File: config.mk
export PLATFORM = asap7
export DESIGN_NAME = ext_drift_ctrl_flat
export DESIGN_NICKNAME = d
export VERILOG_FILES = /design/src/rtl/ext_drift_ctrl_if.sv /design/src/rtl/ext_drift_ctrl.sv /design/src/flat_wrapper.sv
export SDC_FILE = /design/constraint.sdc
export NUM_CORES = 1
export LEC_CHECK = 0
export ABC_AREA = 1
export BUFFER_PORTS_ARGS = -buffer_cell BUFx2_ASAP7_75t_R
export CORE_ASPECT_RATIO = 0.7
export CORE_MARGIN = 1
export CORE_UTILIZATION = 62
export CORNER = BC
export CTS_BUF_LIST = BUFx4_ASAP7_75t_R BUFx8_ASAP7_75t_R BUFx16f_ASAP7_75t_R
export DETAILED_ROUTE_END_ITERATION = 6
export PLACE_DENSITY = 0.86
export SYNTH_ARGS = -nofsm -noshare
export SYNTH_HDL_FRONTEND = slang
export SYNTH_SLANG_ARGS = --single-unit
export TNS_END_PERCENT = 10
File: constraint.sdc
# times in ps, capacitances in fF
create_clock -name clk -period 305 [get_ports clk]
set_input_delay 45.75 -clock clk [delete_from_list [all_inputs] [get_ports clk]]
set_output_delay 45.75 -clock clk [all_outputs]
set_load 5 [all_outputs]
File: src/rtl/ext_drift_ctrl_if.sv
// Configuration handshake and status bundle between a drift-time requester
// and ext_drift_ctrl.
interface ext_drift_ctrl_if #(
    parameter int DT_W  = 3,
    parameter int CNT_W = 8
);
    logic             cfg_valid;
    logic [DT_W-1:0]  cfg_dt;
    logic             cfg_ready;
    logic             cfg_abort;
    logic [DT_W-1:0]  drifttime;
    logic             ext_mask;
    logic             busy;
    logic             upd_done;
    logic [CNT_W-1:0] upd_cnt;

    modport slave (
        input  cfg_valid, cfg_dt, cfg_abort,
        output cfg_ready, drifttime, ext_mask, busy, upd_done, upd_cnt
    );

    modport master (
        output cfg_valid, cfg_dt, cfg_abort,
        input  cfg_ready, drifttime, ext_mask, busy, upd_done, upd_cnt
    );
endinterface

File: src/rtl/ext_drift_ctrl.sv
// Drift-time update controller: masks the hit extenders, drains in-flight
// extended hits for old drifttime+1 cycles, then commits the new value.
module ext_drift_ctrl #(
    parameter int DT_W   = 3,
    parameter int DT_RST = 3,
    parameter int CNT_W  = 8
) (
    input  logic             clk,
    input  logic             rst_n,
    ext_drift_ctrl_if.slave  bus
);
    typedef enum logic [1:0] {IDLE, DRAIN, COMMIT} state_t;

    state_t           state_q, state_d;
    logic [DT_W-1:0]  dt_q, dt_d;
    logic [DT_W-1:0]  pend_q, pend_d;
    logic [DT_W:0]    drain_q, drain_d;
    logic             mask_q, mask_d;
    logic             done_q, done_d;
    logic [CNT_W-1:0] cnt_q, cnt_d;

    always_ff @(posedge clk or negedge rst_n) begin
        if (!rst_n) begin
            state_q <= IDLE;
            dt_q    <= DT_W'(DT_RST);
            pend_q  <= '0;
            drain_q <= '0;
            mask_q  <= 1'b0;
            done_q  <= 1'b0;
            cnt_q   <= '0;
        end else begin
            state_q <= state_d;
            dt_q    <= dt_d;
            pend_q  <= pend_d;
            drain_q <= drain_d;
            mask_q  <= mask_d;
            done_q  <= done_d;
            cnt_q   <= cnt_d;
        end
    end

    always_comb begin
        state_d = state_q;
        dt_d    = dt_q;
        pend_d  = pend_q;
        drain_d = drain_q;
        mask_d  = mask_q;
        done_d  = 1'b0;
        cnt_d   = cnt_q;
        case (state_q)
            IDLE: begin
                if (bus.cfg_valid) begin
                    pend_d = bus.cfg_dt;
                    if (bus.cfg_dt == dt_q) begin
                        done_d = 1'b1;
                    end else begin
                        state_d = DRAIN;
                        mask_d  = 1'b1;
                        // Extra bit keeps drifttime+1 from wrapping at the max value.
                        drain_d = {1'b0, dt_q} + (DT_W+1)'(1);
                    end
                end
            end
            DRAIN: begin
                if (bus.cfg_abort) begin
                    state_d = IDLE;
                    mask_d  = 1'b0;
                end else begin
                    drain_d = drain_q - (DT_W+1)'(1);
                    if (drain_q == (DT_W+1)'(1))
                        state_d = COMMIT;
                end
            end
            COMMIT: begin
                dt_d    = pend_q;
                mask_d  = 1'b0;
                done_d  = 1'b1;
                state_d = IDLE;
                if (cnt_q != '1)
                    cnt_d = cnt_q + CNT_W'(1);
            end
            default: state_d = IDLE;
        endcase
    end

    assign bus.cfg_ready = (state_q == IDLE);
    assign bus.busy      = (state_q != IDLE);
    assign bus.drifttime = dt_q;
    assign bus.ext_mask  = mask_q;
    assign bus.upd_done  = done_q;
    assign bus.upd_cnt   = cnt_q;
endmodule

File: src/flat_wrapper.sv
// flat-port wrapper written by rule: the top's interface ports become plain ports
module ext_drift_ctrl_flat 
#(
    parameter int DT_W   = 3,
    parameter int DT_RST = 3,
    parameter int CNT_W  = 8
)
  (clk, rst_n, bus_cfg_valid, bus_cfg_dt, bus_cfg_abort, bus_cfg_ready, bus_drifttime, bus_ext_mask, bus_busy, bus_upd_done, bus_upd_cnt);
  ext_drift_ctrl_if #(.DT_W(DT_W), .CNT_W(CNT_W)) bus_i ();
  input  logic clk;
  input  logic rst_n;
  input wire logic [$bits(bus_i.cfg_valid)-1:0] bus_cfg_valid;
  input wire logic [$bits(bus_i.cfg_dt)-1:0] bus_cfg_dt;
  input wire logic [$bits(bus_i.cfg_abort)-1:0] bus_cfg_abort;
  output wire logic [$bits(bus_i.cfg_ready)-1:0] bus_cfg_ready;
  output wire logic [$bits(bus_i.drifttime)-1:0] bus_drifttime;
  output wire logic [$bits(bus_i.ext_mask)-1:0] bus_ext_mask;
  output wire logic [$bits(bus_i.busy)-1:0] bus_busy;
  output wire logic [$bits(bus_i.upd_done)-1:0] bus_upd_done;
  output wire logic [$bits(bus_i.upd_cnt)-1:0] bus_upd_cnt;
  assign bus_i.cfg_valid = bus_cfg_valid;
  assign bus_i.cfg_dt = bus_cfg_dt;
  assign bus_i.cfg_abort = bus_cfg_abort;
  assign bus_cfg_ready = bus_i.cfg_ready;
  assign bus_drifttime = bus_i.drifttime;
  assign bus_ext_mask = bus_i.ext_mask;
  assign bus_busy = bus_i.busy;
  assign bus_upd_done = bus_i.upd_done;
  assign bus_upd_cnt = bus_i.upd_cnt;
  ext_drift_ctrl #(.DT_W(DT_W), .DT_RST(DT_RST), .CNT_W(CNT_W)) u_core (.clk(clk), .rst_n(rst_n), .bus(bus_i));
endmodule
# After elaboration in Yosys (flattened, before gate mapping)
# Index checks and enable logic that the tools add are counted.
# word_totals
reg_bits	22
output_inout_bits	15
elab_cells	45
# op_classes
addsub	3
n_eq_ne	10
muxes	16
reduce_logical	9
# op_table
cell	count
$mux 4	3
$add 8x1->8 const B	1
$mux 2	4
$ne 2x2->1 const B	4
$ne 8x8->1 const B	1
$pmux 4 s2	1
$reduce_and 4->1	2
$mux 1	5
$add 3x1->4 const B	1
$eq 4x1->1 const B	1
$pmux 2 s2	1
$reduce_and 2->1	2
$reduce_bool 2->1	2
$sub 4x1->4 const B	1
$eq 3x3->1	1
$ne 3x2->1 const B	1
$pmux 1 s3	1
$reduce_and 3->1	1
$reduce_bool 3->1	1
$eq 2x1->1 const B	1
$eq 2x2->1 const B	1
$logic_not 2->1	1
$pmux 1 s2	1

# Longest topological paths before layout
# Gate-level depths: netlist of the first run.
# logic_depth
depth_word	4
mapped_depth	7
depth_no_buf	7

# Least setup slack after synthesis of the first run
# OpenSTA, ideal clock, no wires.
# synth_timing
path_kind	register -> register
from	reg u_core.cnt_q[4] (netlist: u_core.bus.upd_cnt[4])
to	reg u_core.cnt_q[0] (netlist: u_core.bus.upd_cnt[0])
setup_time_ps	15.3
t_arrival_ps	160.8
required_ps	289.7
path_slack_ps	128.9
stages_incl_launch_ff	6
period_less_slack_ps	176.1
path_cell_list	DFFASRHQNx1 NOR2x2 NAND3x2 OAI21x1 NAND2x2 XOR2x1
# synth_between
elab_chain_cells	2
# synth_rtl
element	line_no	rtl
from (decl)	ext_drift_ctrl.sv:20	logic [CNT_W-1:0] cnt_q, cnt_d;
from (signal assigned)	ext_drift_ctrl.sv:38	cnt_q <= cnt_d;
$ne 8x8->1	ext_drift_ctrl.sv:79	if (cnt_q != '1)
$reduce_and 2->1 (no source line)	--	
# Every way passes these cells.
# A chain may end at the register's enable or synchronous reset.

# Worst setup path after layout of the first run
# layout_timing
from	reg u_core.state_q[1]
to	out bus_busy
# layout_between
elab_chain_cells	1
# layout_rtl
element	line_no	rtl
from (decl)	ext_drift_ctrl.sv:14	state_t state_q, state_d;
from (signal assigned)	ext_drift_ctrl.sv:32	state_q <= state_d;
$reduce_bool 2->1	ext_drift_ctrl.sv:87	assign bus.busy = (state_q != IDLE);
to (decl)	flat_wrapper.sv:18	output wire logic [$bits(bus_i.busy)-1:0] bus_busy;
# Every way passes these cells.

==> impl_metrics.ini, run 1 <==
[detailed_routing]
initialDrtViolationCount = 20
dr_total_vias = 1336
vias_per_cell = 5.91
postRouteAntennaNets = 0
first_pass_iters = 2
wl_per_cell_um = 1.56
drcViolationCount = 0
wl_um = 352

[place]
post-dp-hpwl_um = 281
place.gp.congestion = 0.497
io_buffers = 21
dp_cells = 222

[power_and_ir_drop]
p_clk_share_pct = 11.1
p_total_uw = 633
power.internal_uw = 336
p_comb_share_pct = 56.9
power_density_nw_per_um2 = 25400
swShare_pct = 47.0
power_frac_seq_pct = 32.0
ir_drop_uv = 4930
p_leak_uw = 0.0122
power_switching_uw = 298

[cts]
root_buffer = BUFx4
post-cts-setup-buffers = 0
clkLatencyLatePin_ps = 39
h-tree-depth = 1
cts_hold_buffers = 0
cts_buffers = 3
path_clk_slew_ps = 18
cts_num_sinks = 22
cts_tree = done
clockBufferDepth = 2
ctsResizeCount = 0

[worst_setup_path]
worstSetupPathType = reg2out
cp.arrival_ps = 163
crit_fanout = 6
r2r_setup_slack_ps = 114
r2r-start = u_core.state_q[1]
startpoint = u_core.state_q[1]
critical_path_required_ps = 259
r2r-end = u_core.bus.upd_cnt[0]
start_kind = flop
endpoint_kind = primary output
worstRegToRegCells = 5

[logic_synthesis]
synth_area_per_cell_um2 = 0.143
synth_area_leaders = DFFASRHQNx1 39%, NAND2x1 7.3%, OAI21x1 7.0%
yosysUniqueCellTypes = 25
netlist_top_cells_count = 23 x INVx1, 22 x DFFASRHQNx1, 18 x NAND2x1
ys_async_sr_fraction_pct = 100
yosysMostFrequentCell = INVx1
synth-seq-cells = 22
yosysSeqAreaShare_pct = 38.8
synth_largest_area_cell = DFFASRHQNx1
syn_inst = 150
syn_area_um2 = 21.5
ys_warn_count = 1
synthFlopType = DFFASRHQNx1
synthDominantCellAreaShare_pct = 38.8

[grt]
grt_pass1_wl_um = 583
grt_pass1_vias = 1287
grt_overflow_total = 0
grt_usage_pct = 7.45
grt_max_degree = 23

[die]
die_height_um = 6.93
die_area_um2 = 62.6
die_w_um = 9.04
rows = 17
core_um2 = 32.0
start_util_pct = 67.3
io_pins = 22

[finish]
antenna_cells = 0
fin_nets = 200
fillers = 162
area_delta_synth_final_pct = 15.7
final_cells = 226
drive_gt1_share_pct = 27.6

[run_status]
status = finished, final reports clean

[timing]
fin_crit_sh_pct = 68.5
relSlewSlack_pct = 75.7
setup_viol = 0
fin_tns_setup_ps = 0
worst_slew_pin_slew_ps = 77.9
finClkSkew_ps = 2.06
hold_viol = 0
fin_crit_ps = 209
rsz0062_at_grt = no
slew_viol_final = 0
clock.fmax_ghz = 4.79

[worst_hold_path]
min_path_type = in2async

[run]
maxCapViolCount = 0
-- flip-flops by register name, summed over array words and instances (netlist names) --
| register | count |
|---|---|
| u_core.bus.upd_cnt | 8 |
| u_core.drain_q | 4 |
| u_core.bus.drifttime | 3 |
| u_core.pend_q | 3 |
| u_core.state_q | 2 |
| u_core.bus.ext_mask | 1 |
| u_core.bus.upd_done | 1 |
-- how the worst max path moves through the flow --
stage	to	depth (start not counted)
4_1_cts	bus_busy	3
3_3_place_gp	u_core.bus.upd_cnt[5]	6
5_1_grt	bus_busy	3
3_5_place_dp	u_core.bus.upd_cnt[0]	5
2_1_floorplan	u_core.bus.upd_cnt[0]	5
6_report	bus_busy	3
-- power groups by stage --
stage               Clock [µW]  Combinational [µW]  Sequential [µW]
detailed placement           0                 359              205
global placement             0                 355              203
global route              73.9                 374              206
finish                    70.3                 360              203
CTS                       71.8                 361              203
floorplan                    0                 334              189
-- kinds of logic (layout without fill, tap and decap cells) --
logic type	after synthesis	count (layout)	synth area share (%)
buffers and inverters	30	51	8.06
AO/OA/AOI/OAI	29	29	14.4
flip-flops	22	22	38.8
XOR/XNOR	13	13	9.76
other	1	22	0.203
AND/OR/NAND/NOR	55	55	28.8
-- cells in the final DEF, fill, tap and decap left out --
| cell | netlist | layout |
|---|---|---|
| BUFx8 | 0 | 1 |
| OA21x2 | 1 | 1 |
| NAND2x1 | 18 | 18 |
| AND3x1 | 3 | 3 |
| XNOR2x2 | 3 | 3 |
| NAND3x1 | 9 | 9 |
| NAND3x2 | 1 | 1 |
| TIEHIx1 | 1 | 22 |
| AND3x4 | 1 | 1 |
| AO32x1 | 1 | 1 |
| XOR2x1 | 1 | 1 |
| AO21x1 | 10 | 10 |
| AND2x2 | 3 | 3 |
| NOR2x1 | 13 | 13 |
| OAI21x1 | 13 | 13 |
| XOR2x2 | 9 | 9 |
| AOI22x1 | 1 | 1 |
| BUFx4 | 0 | 3 |
| INVx1 | 23 | 23 |
| INVx2 | 3 | 3 |
| AOI21x1 | 3 | 3 |
| DFFASRHQNx1 | 22 | 22 |
| BUFx2 | 2 | 21 |
| NAND2x2 | 3 | 3 |
| NOR2x2 | 4 | 4 |
-- final cells by class --
type / instances / area, µm² / share of cell area, %
Clock buffer: 4 / 0.481 / 1.93
Inverter: 26 / 1.18 / 4.75
Tie cell: 22 / 0.962 / 3.87
Timing Repair Buffer: 21 / 1.53 / 6.15
Tap cell: 34 / 0.991 / 3.98
Sequential cell: 22 / 8.34 / 33.5
Multi-Input combinational cell: 97 / 11.4 / 45.8
-- critical path, stage by stage (launching register included) --
cell	delay [ps]
DFFASRHQNx1	68
AND2x2	29
INVx1	7
BUFx2	19
-- through the flow --
step | util, % | hold slack (ps) | area, µm² | worst slack, ps
finish | 77.8 | 11.8 | 24.9 | 96.2
global route | 77.8 | 14.9 | 24.9 | 91.7
CTS | 77.8 | 14.9 | 24.9 | 96.3
detailed placement | 76.3 | 38.4 | 24.4 | 119
global placement | 76.3 | 38.2 | 24.4 | 123
floorplan | - | 20.0 | 22.4 | 129
-- routing by layer --
layer  part of all wire [%]  vias to the layer above  routed length [µm]  global-route usage (%)
M1                        -                      523                   -                       -
M2                       39                      719                 137                    18.5
M3                       49                       81                 171                    13.8
M4                      9.9                       13                  35                    2.93
M5                      2.3                        0                   8                    1.51
M6                        0                        0                   0                       0
M7                        0                        -                   0                       0
(Power assumes the default switching activity.)
==> inputs of run 2 (changes only) <==
--- a/config.mk
+++ b/config.mk
@@ -9,11 +9,11 @@
 export BUFFER_PORTS_ARGS = -buffer_cell BUFx2_ASAP7_75t_R
 export CORE_ASPECT_RATIO = 0.7
 export CORE_MARGIN = 1
-export CORE_UTILIZATION = 62
+export CORE_UTILIZATION = 52
 export CORNER = BC
 export CTS_BUF_LIST = BUFx4_ASAP7_75t_R BUFx8_ASAP7_75t_R BUFx16f_ASAP7_75t_R
 export DETAILED_ROUTE_END_ITERATION = 6
-export PLACE_DENSITY = 0.86
+export PLACE_DENSITY = 0.77
 export SYNTH_ARGS = -nofsm -noshare
 export SYNTH_HDL_FRONTEND = slang
 export SYNTH_SLANG_ARGS = --single-unit
==> constraint.sdc (replaced) <==
# times in ps, capacitances in fF
create_clock -name clk -period 180 [get_ports clk]
set_input_delay 27 -clock clk [delete_from_list [all_inputs] [get_ports clk]]
set_output_delay 27 -clock clk [all_outputs]
set_load 5 [all_outputs]
==> run 2 against run 1 <==
  * Utilization decreased by 11 points
  * Global-route usage down 0.68 points
  * Via count up 5.8%
  * Critical endpoint unchanged
  * Clock power rose by 74%
  * Cell area grew 4.5%
  * Register-to-register slack lost 99 ps
  * Combinational power rose by 87%
  * Power is 77% higher
  * Routed wire length down 0.57%
  * Die area up 14%
==> impl_metrics.ini, run 2 (same netlist as run 1, synthesis figures left out) <==
[worst_setup_path]
endpoint_kind = primary output
crit_slowest_cell = DFFASRHQNx1
worstSetupPathType = reg2out
crit_fanout = 6
cp.arrival_ps = 147
path_delay_family = buffers and inverters
critical_path_required_ps = 153
start_kind = flop
max_stage_delay_ps = 40
crit_buf_inv = 3
r2r_setup_slack_ps = 15
cp_cell_sequence = BUFx3 > AND2x2 > INVx1 > BUFx2

[detailed_routing]
postRouteAntennaNets = 0
initialDrtViolationCount = 4
first_pass_iters = 3
vias_per_cell = 5.87
wl_per_cell_um = 1.45
dr_total_vias = 1414
drcViolationCount = 0
wl_um = 350

[cts]
cts_num_sinks = 22
cts_tree = done
path_clk_slew_ps = 19
clkLatencyLatePin_ps = 40
root_buffer = BUFx4
h-tree-depth = 1
cts_buffers = 3
clockBufferDepth = 2

[finish]
antenna_cells = 0
area_delta_synth_final_pct = 20.9
layout_common_cells = 23 x INVx1, 22 x BUFx2, 22 x DFFASRHQNx1, 22 x TIEHIx1, 18 x NAND2x1
fillers = 204
fin_nets = 211
drive_gt1_share_pct = 31.5
final_cells = 241
final_common_cell = INVx1
largest_reg_flops = 8
fin_area_um2 = 26.0

[die]
start_util_pct = 55.1
io_pins = 22
rows = 19
die_height_um = 7.38
die_w_um = 9.69
die_area_um2 = 71.5
core_um2 = 39.1

[timing]
worst_slew_pin_slew_ps = 74.8
relSlewSlack_pct = 76.6
hold_viol = 0
layout_setup_ws_ps = 5.93
setup_viol = 0
fin_tns_setup_ps = 0
fin_crit_sh_pct = 96.7
fin_crit_ps = 174
finClkSkew_ps = 2.95
rsz0062_at_grt = no
slew_viol_final = 0
clock.fmax_ghz = 5.74

[place]
place.gp.congestion = 0.507
dp_cells = 235
dpl-instance-area_um2 = 25.3
place_ws_ps = 17.4
io_buffers = 21
post-dp-hpwl_um = 291

[grt]
grt_overflow_total = 0
grt_pass1_vias = 1340
grt_usage_pct = 6.77
grt_max_degree = 23
grt_pass1_wl_um = 604

[power_and_ir_drop]
ir_drop_uv = 10900
p_leak_uw = 0.0134
p_total_uw = 1120
power_density_nw_per_um2 = 43000

[worst_hold_path]
min_path_type = in2reg

[run]
maxCapViolCount = 0

[run_status]
status = finished, final reports clean
[run 2: layout make-up]
class | instances | area (µm²) | share of cell area (%)
Tie cell | 22 | 0.962 | 3.70
Tap cell | 38 | 1.11 | 4.26
Clock buffer | 4 | 0.481 | 1.85
Timing Repair Buffer | 32 | 2.54 | 9.75
Multi-Input combinational cell | 97 | 11.4 | 43.8
Inverter | 26 | 1.18 | 4.54
Sequential cell | 22 | 8.34 | 32.1
[run 2: where the power goes]
part	internal, µW	switching [µW]	total (µW)	leakage [µW]
Sequential	250	74.0	324	0.00239
Clock	65.1	56.5	122	0.000381
Combinational	291	382	674	0.0106
[run 2: path summary, 6_finish.rpt]
path / from / to / cells after the start
worst max-delay path: u_core.state_q[1] / bus_busy / 4
worst min-delay path: bus_cfg_dt[0] / u_core.pend_q[0] / 2
worst max register to register: u_core.bus.upd_cnt[1] / u_core.bus.upd_cnt[5] / 6
worst min register to register: u_core.bus.ext_mask / u_core.bus.ext_mask / 1
max in group asynchronous: rst_n / u_core.bus.drifttime[1] / 2
min in group asynchronous: rst_n / u_core.pend_q[0] / 2
[run 2: through the flow]
| stage | util, % | hold WS [ps] |
|---|---|---|
| floorplan | - | 1.21 |
| global placement | 64.8 | 38.0 |
| detailed placement | 64.8 | 38.6 |
| CTS | 66.2 | 1.74 |
| global route | 66.6 | 1.25 |
| finish | 66.6 | 1.35 |
[run 2: what timing repair did]
action                                  in CTS  in global routing
setup buffers                                0                  1
gates resized for setup                      0                  0
endpoints found under the setup margin       0                  1
hold buffers                                 1                  0
endpoints found under the hold margin       20                  0
[run 2: layer usage]
layer | vias to the layer above | wire, µm | global-route usage [%]
M1 | 545 | - | -
M2 | 791 | 149 | 16.6
M3 | 67 | 159 | 12.7
M4 | 11 | 32 | 2.54
M5 | 0 | 8 | 1.34
M6 | 0 | 0 | 0
M7 | - | 0 | 0
==> inputs of run 3 (changes only) <==
--- a/config.mk
+++ b/config.mk
@@ -9,11 +9,11 @@
 export BUFFER_PORTS_ARGS = -buffer_cell BUFx2_ASAP7_75t_R
 export CORE_ASPECT_RATIO = 0.7
 export CORE_MARGIN = 1
-export CORE_UTILIZATION = 52
+export CORE_UTILIZATION = 54
 export CORNER = BC
-export CTS_BUF_LIST = BUFx4_ASAP7_75t_R BUFx8_ASAP7_75t_R BUFx16f_ASAP7_75t_R
+export CTS_BUF_LIST = BUFx4_ASAP7_75t_R
 export DETAILED_ROUTE_END_ITERATION = 6
-export PLACE_DENSITY = 0.77
+export PLACE_DENSITY = 0.8
 export SYNTH_ARGS = -nofsm -noshare
 export SYNTH_HDL_FRONTEND = slang
 export SYNTH_SLANG_ARGS = --single-unit
==> run 3 against run 2 <==
  * Sequential power about the same
  * Critical path depth unchanged
  * First-iteration DRC count rose by 75%
  * Via count fell by 0.14%
  * Sequential cell count is the same
  * Critical path type unchanged
  * Combinational power increased by 1%
  * Count of clock-buffer cells in the layout fell by 1
  * Utilization up 1.2 points
  * Die area decreased by 2.8%
  * Largest cell class unchanged
==> impl_metrics.ini, run 3 (same netlist as run 1, synthesis figures left out) <==
[timing]
setup_viol = 0
whs_ps = 2.61
slew_viol_final = 0
fin_tns_setup_ps = 0
clock.fmax_ghz = 5.74
fin_crit_sh_pct = 96.9
relSlewSlack_pct = 75.7
hold_viol = 0
finClkSkew_ps = 1.86
rsz0062_at_grt = no
fin_crit_ps = 174
worst_slew_pin_slew_ps = 77.8

[finish]
final_common_cell = INVx1
drive_gt1_share_pct = 32.5
fin_nets = 214
final_cells = 244
area_delta_synth_final_pct = 21.3
utilization_pct = 67.8
antenna_cells = 0
fillers = 212
largest_reg_flops = 8
layout_common_cells = 23 x INVx1, 22 x BUFx2, 22 x DFFASRHQNx1, 22 x TIEHIx1, 18 x NAND2x1

[worst_setup_path]
worstSetupPathType = reg2out
start_kind = flop
cp.arrival_ps = 147
crit_fanout = 3
critical_path_required_ps = 153
endpoint_kind = primary output

[die]
rows = 19
core_um2 = 38.5
start_util_pct = 55.9
die_height_um = 7.28
die_w_um = 9.55
io_pins = 22
die_area_um2 = 69.5

[cts]
h-tree-depth = 1
root_buffer = BUFx4
path_clk_slew_ps = 18
ctsResizeCount = 0
cts_buffers = 3
cts_tree = done
clkLatencyLatePin_ps = 39
clockBufferDepth = 2
cts_num_sinks = 22

[detailed_routing]
wl_per_cell_um = 1.40
first_pass_iters = 4
drcViolationCount = 0
initialDrtViolationCount = 7
vias_per_cell = 5.79
postRouteAntennaNets = 0
wl_um = 341
dr_total_vias = 1412

[grt]
top_usage_layer = M2
grt_pass1_wl_um = 585
grt_max_degree = 23
grt_util_m4_pct = 2.88
grt_usage_pct = 6.73
grtUsagem3_pct = 13.6
grt_pass1_vias = 1363
grt_overflow_total = 0
m2_usage_pct = 14.9

[power_and_ir_drop]
p_leak_uw = 0.0135
power_density_nw_per_um2 = 42300
p_total_uw = 1100
ir_drop_uv = 10700

[run]
maxCapViolCount = 0

[place]
place.gp.congestion = 0.531
post-dp-hpwl_um = 286
dp_cells = 235
io_buffers = 21

[run_status]
status = finished, final reports clean

[worst_hold_path]
min_path_type = in2reg
[run 3: layout make-up]
cell class,count,area [µm²],area share (%)
Multi-Input combinational cell,97,11.4,43.7
Sequential cell,22,8.34,32.0
Timing Repair Buffer,35,2.74,10.5
Inverter,26,1.18,4.53
Tap cell,38,1.11,4.25
Tie cell,22,0.962,3.69
Clock buffer,3,0.306,1.17
Clock inverter,1,0.0583,0.223
[run 3: critical path, cell delays in order (launching register included)]
cell	delay, ps
DFFASRHQNx1	45
BUFx3	20
AND2x2	18
INVx1	6
BUFx2	19
[run 3: metal layers]
layer / vias up / routed length, µm
M7: - / 0
M6: 0 / 0
M5: 0 / 10
M4: 13 / 30
M3: 69 / 161
M2: 779 / 137
M1: 551 / -
[run 3: worst paths after layout]
kind,slack (ps),startpoint,to,depth (start not counted)
min in group asynchronous,5,rst_n,u_core.bus.upd_cnt[5],2
worst min register to register,39,u_core.bus.ext_mask,u_core.bus.ext_mask,1
worst max-delay path,6,u_core.state_q[1],bus_busy,4
worst max register to register,13,u_core.bus.upd_cnt[1],u_core.bus.upd_cnt[4],6
worst min-delay path,3,bus_cfg_dt[0],u_core.pend_q[0],2
max in group asynchronous,133,rst_n,u_core.bus.drifttime[1],2
[run 3: power by group]
group	switching [µW]	total, µW	internal (µW)	leakage [µW]
combinational	385	684	299	0.0108
clock	55.8	97.8	42.0	0.000261
sequential	70.9	321	250	0.00239
total	512	1100	591	0.0135
[run 3: stage by stage]
stage	instance area (µm²)	setup WS (ps)
2_1_floorplan	22.4	3.90
3_3_place_gp	25.3	16.1
3_5_place_dp	25.3	15.4
4_1_cts	26.1	5.19
5_1_grt	26.1	0.308
6_report	26.1	5.66
[run 3: timing repair]
action                                  4_1_cts  5_1_grt
hold buffers                                  1        0
setup buffers                                 4        0
hold endpoints to repair                     20        0
endpoints found under the setup margin        2        0
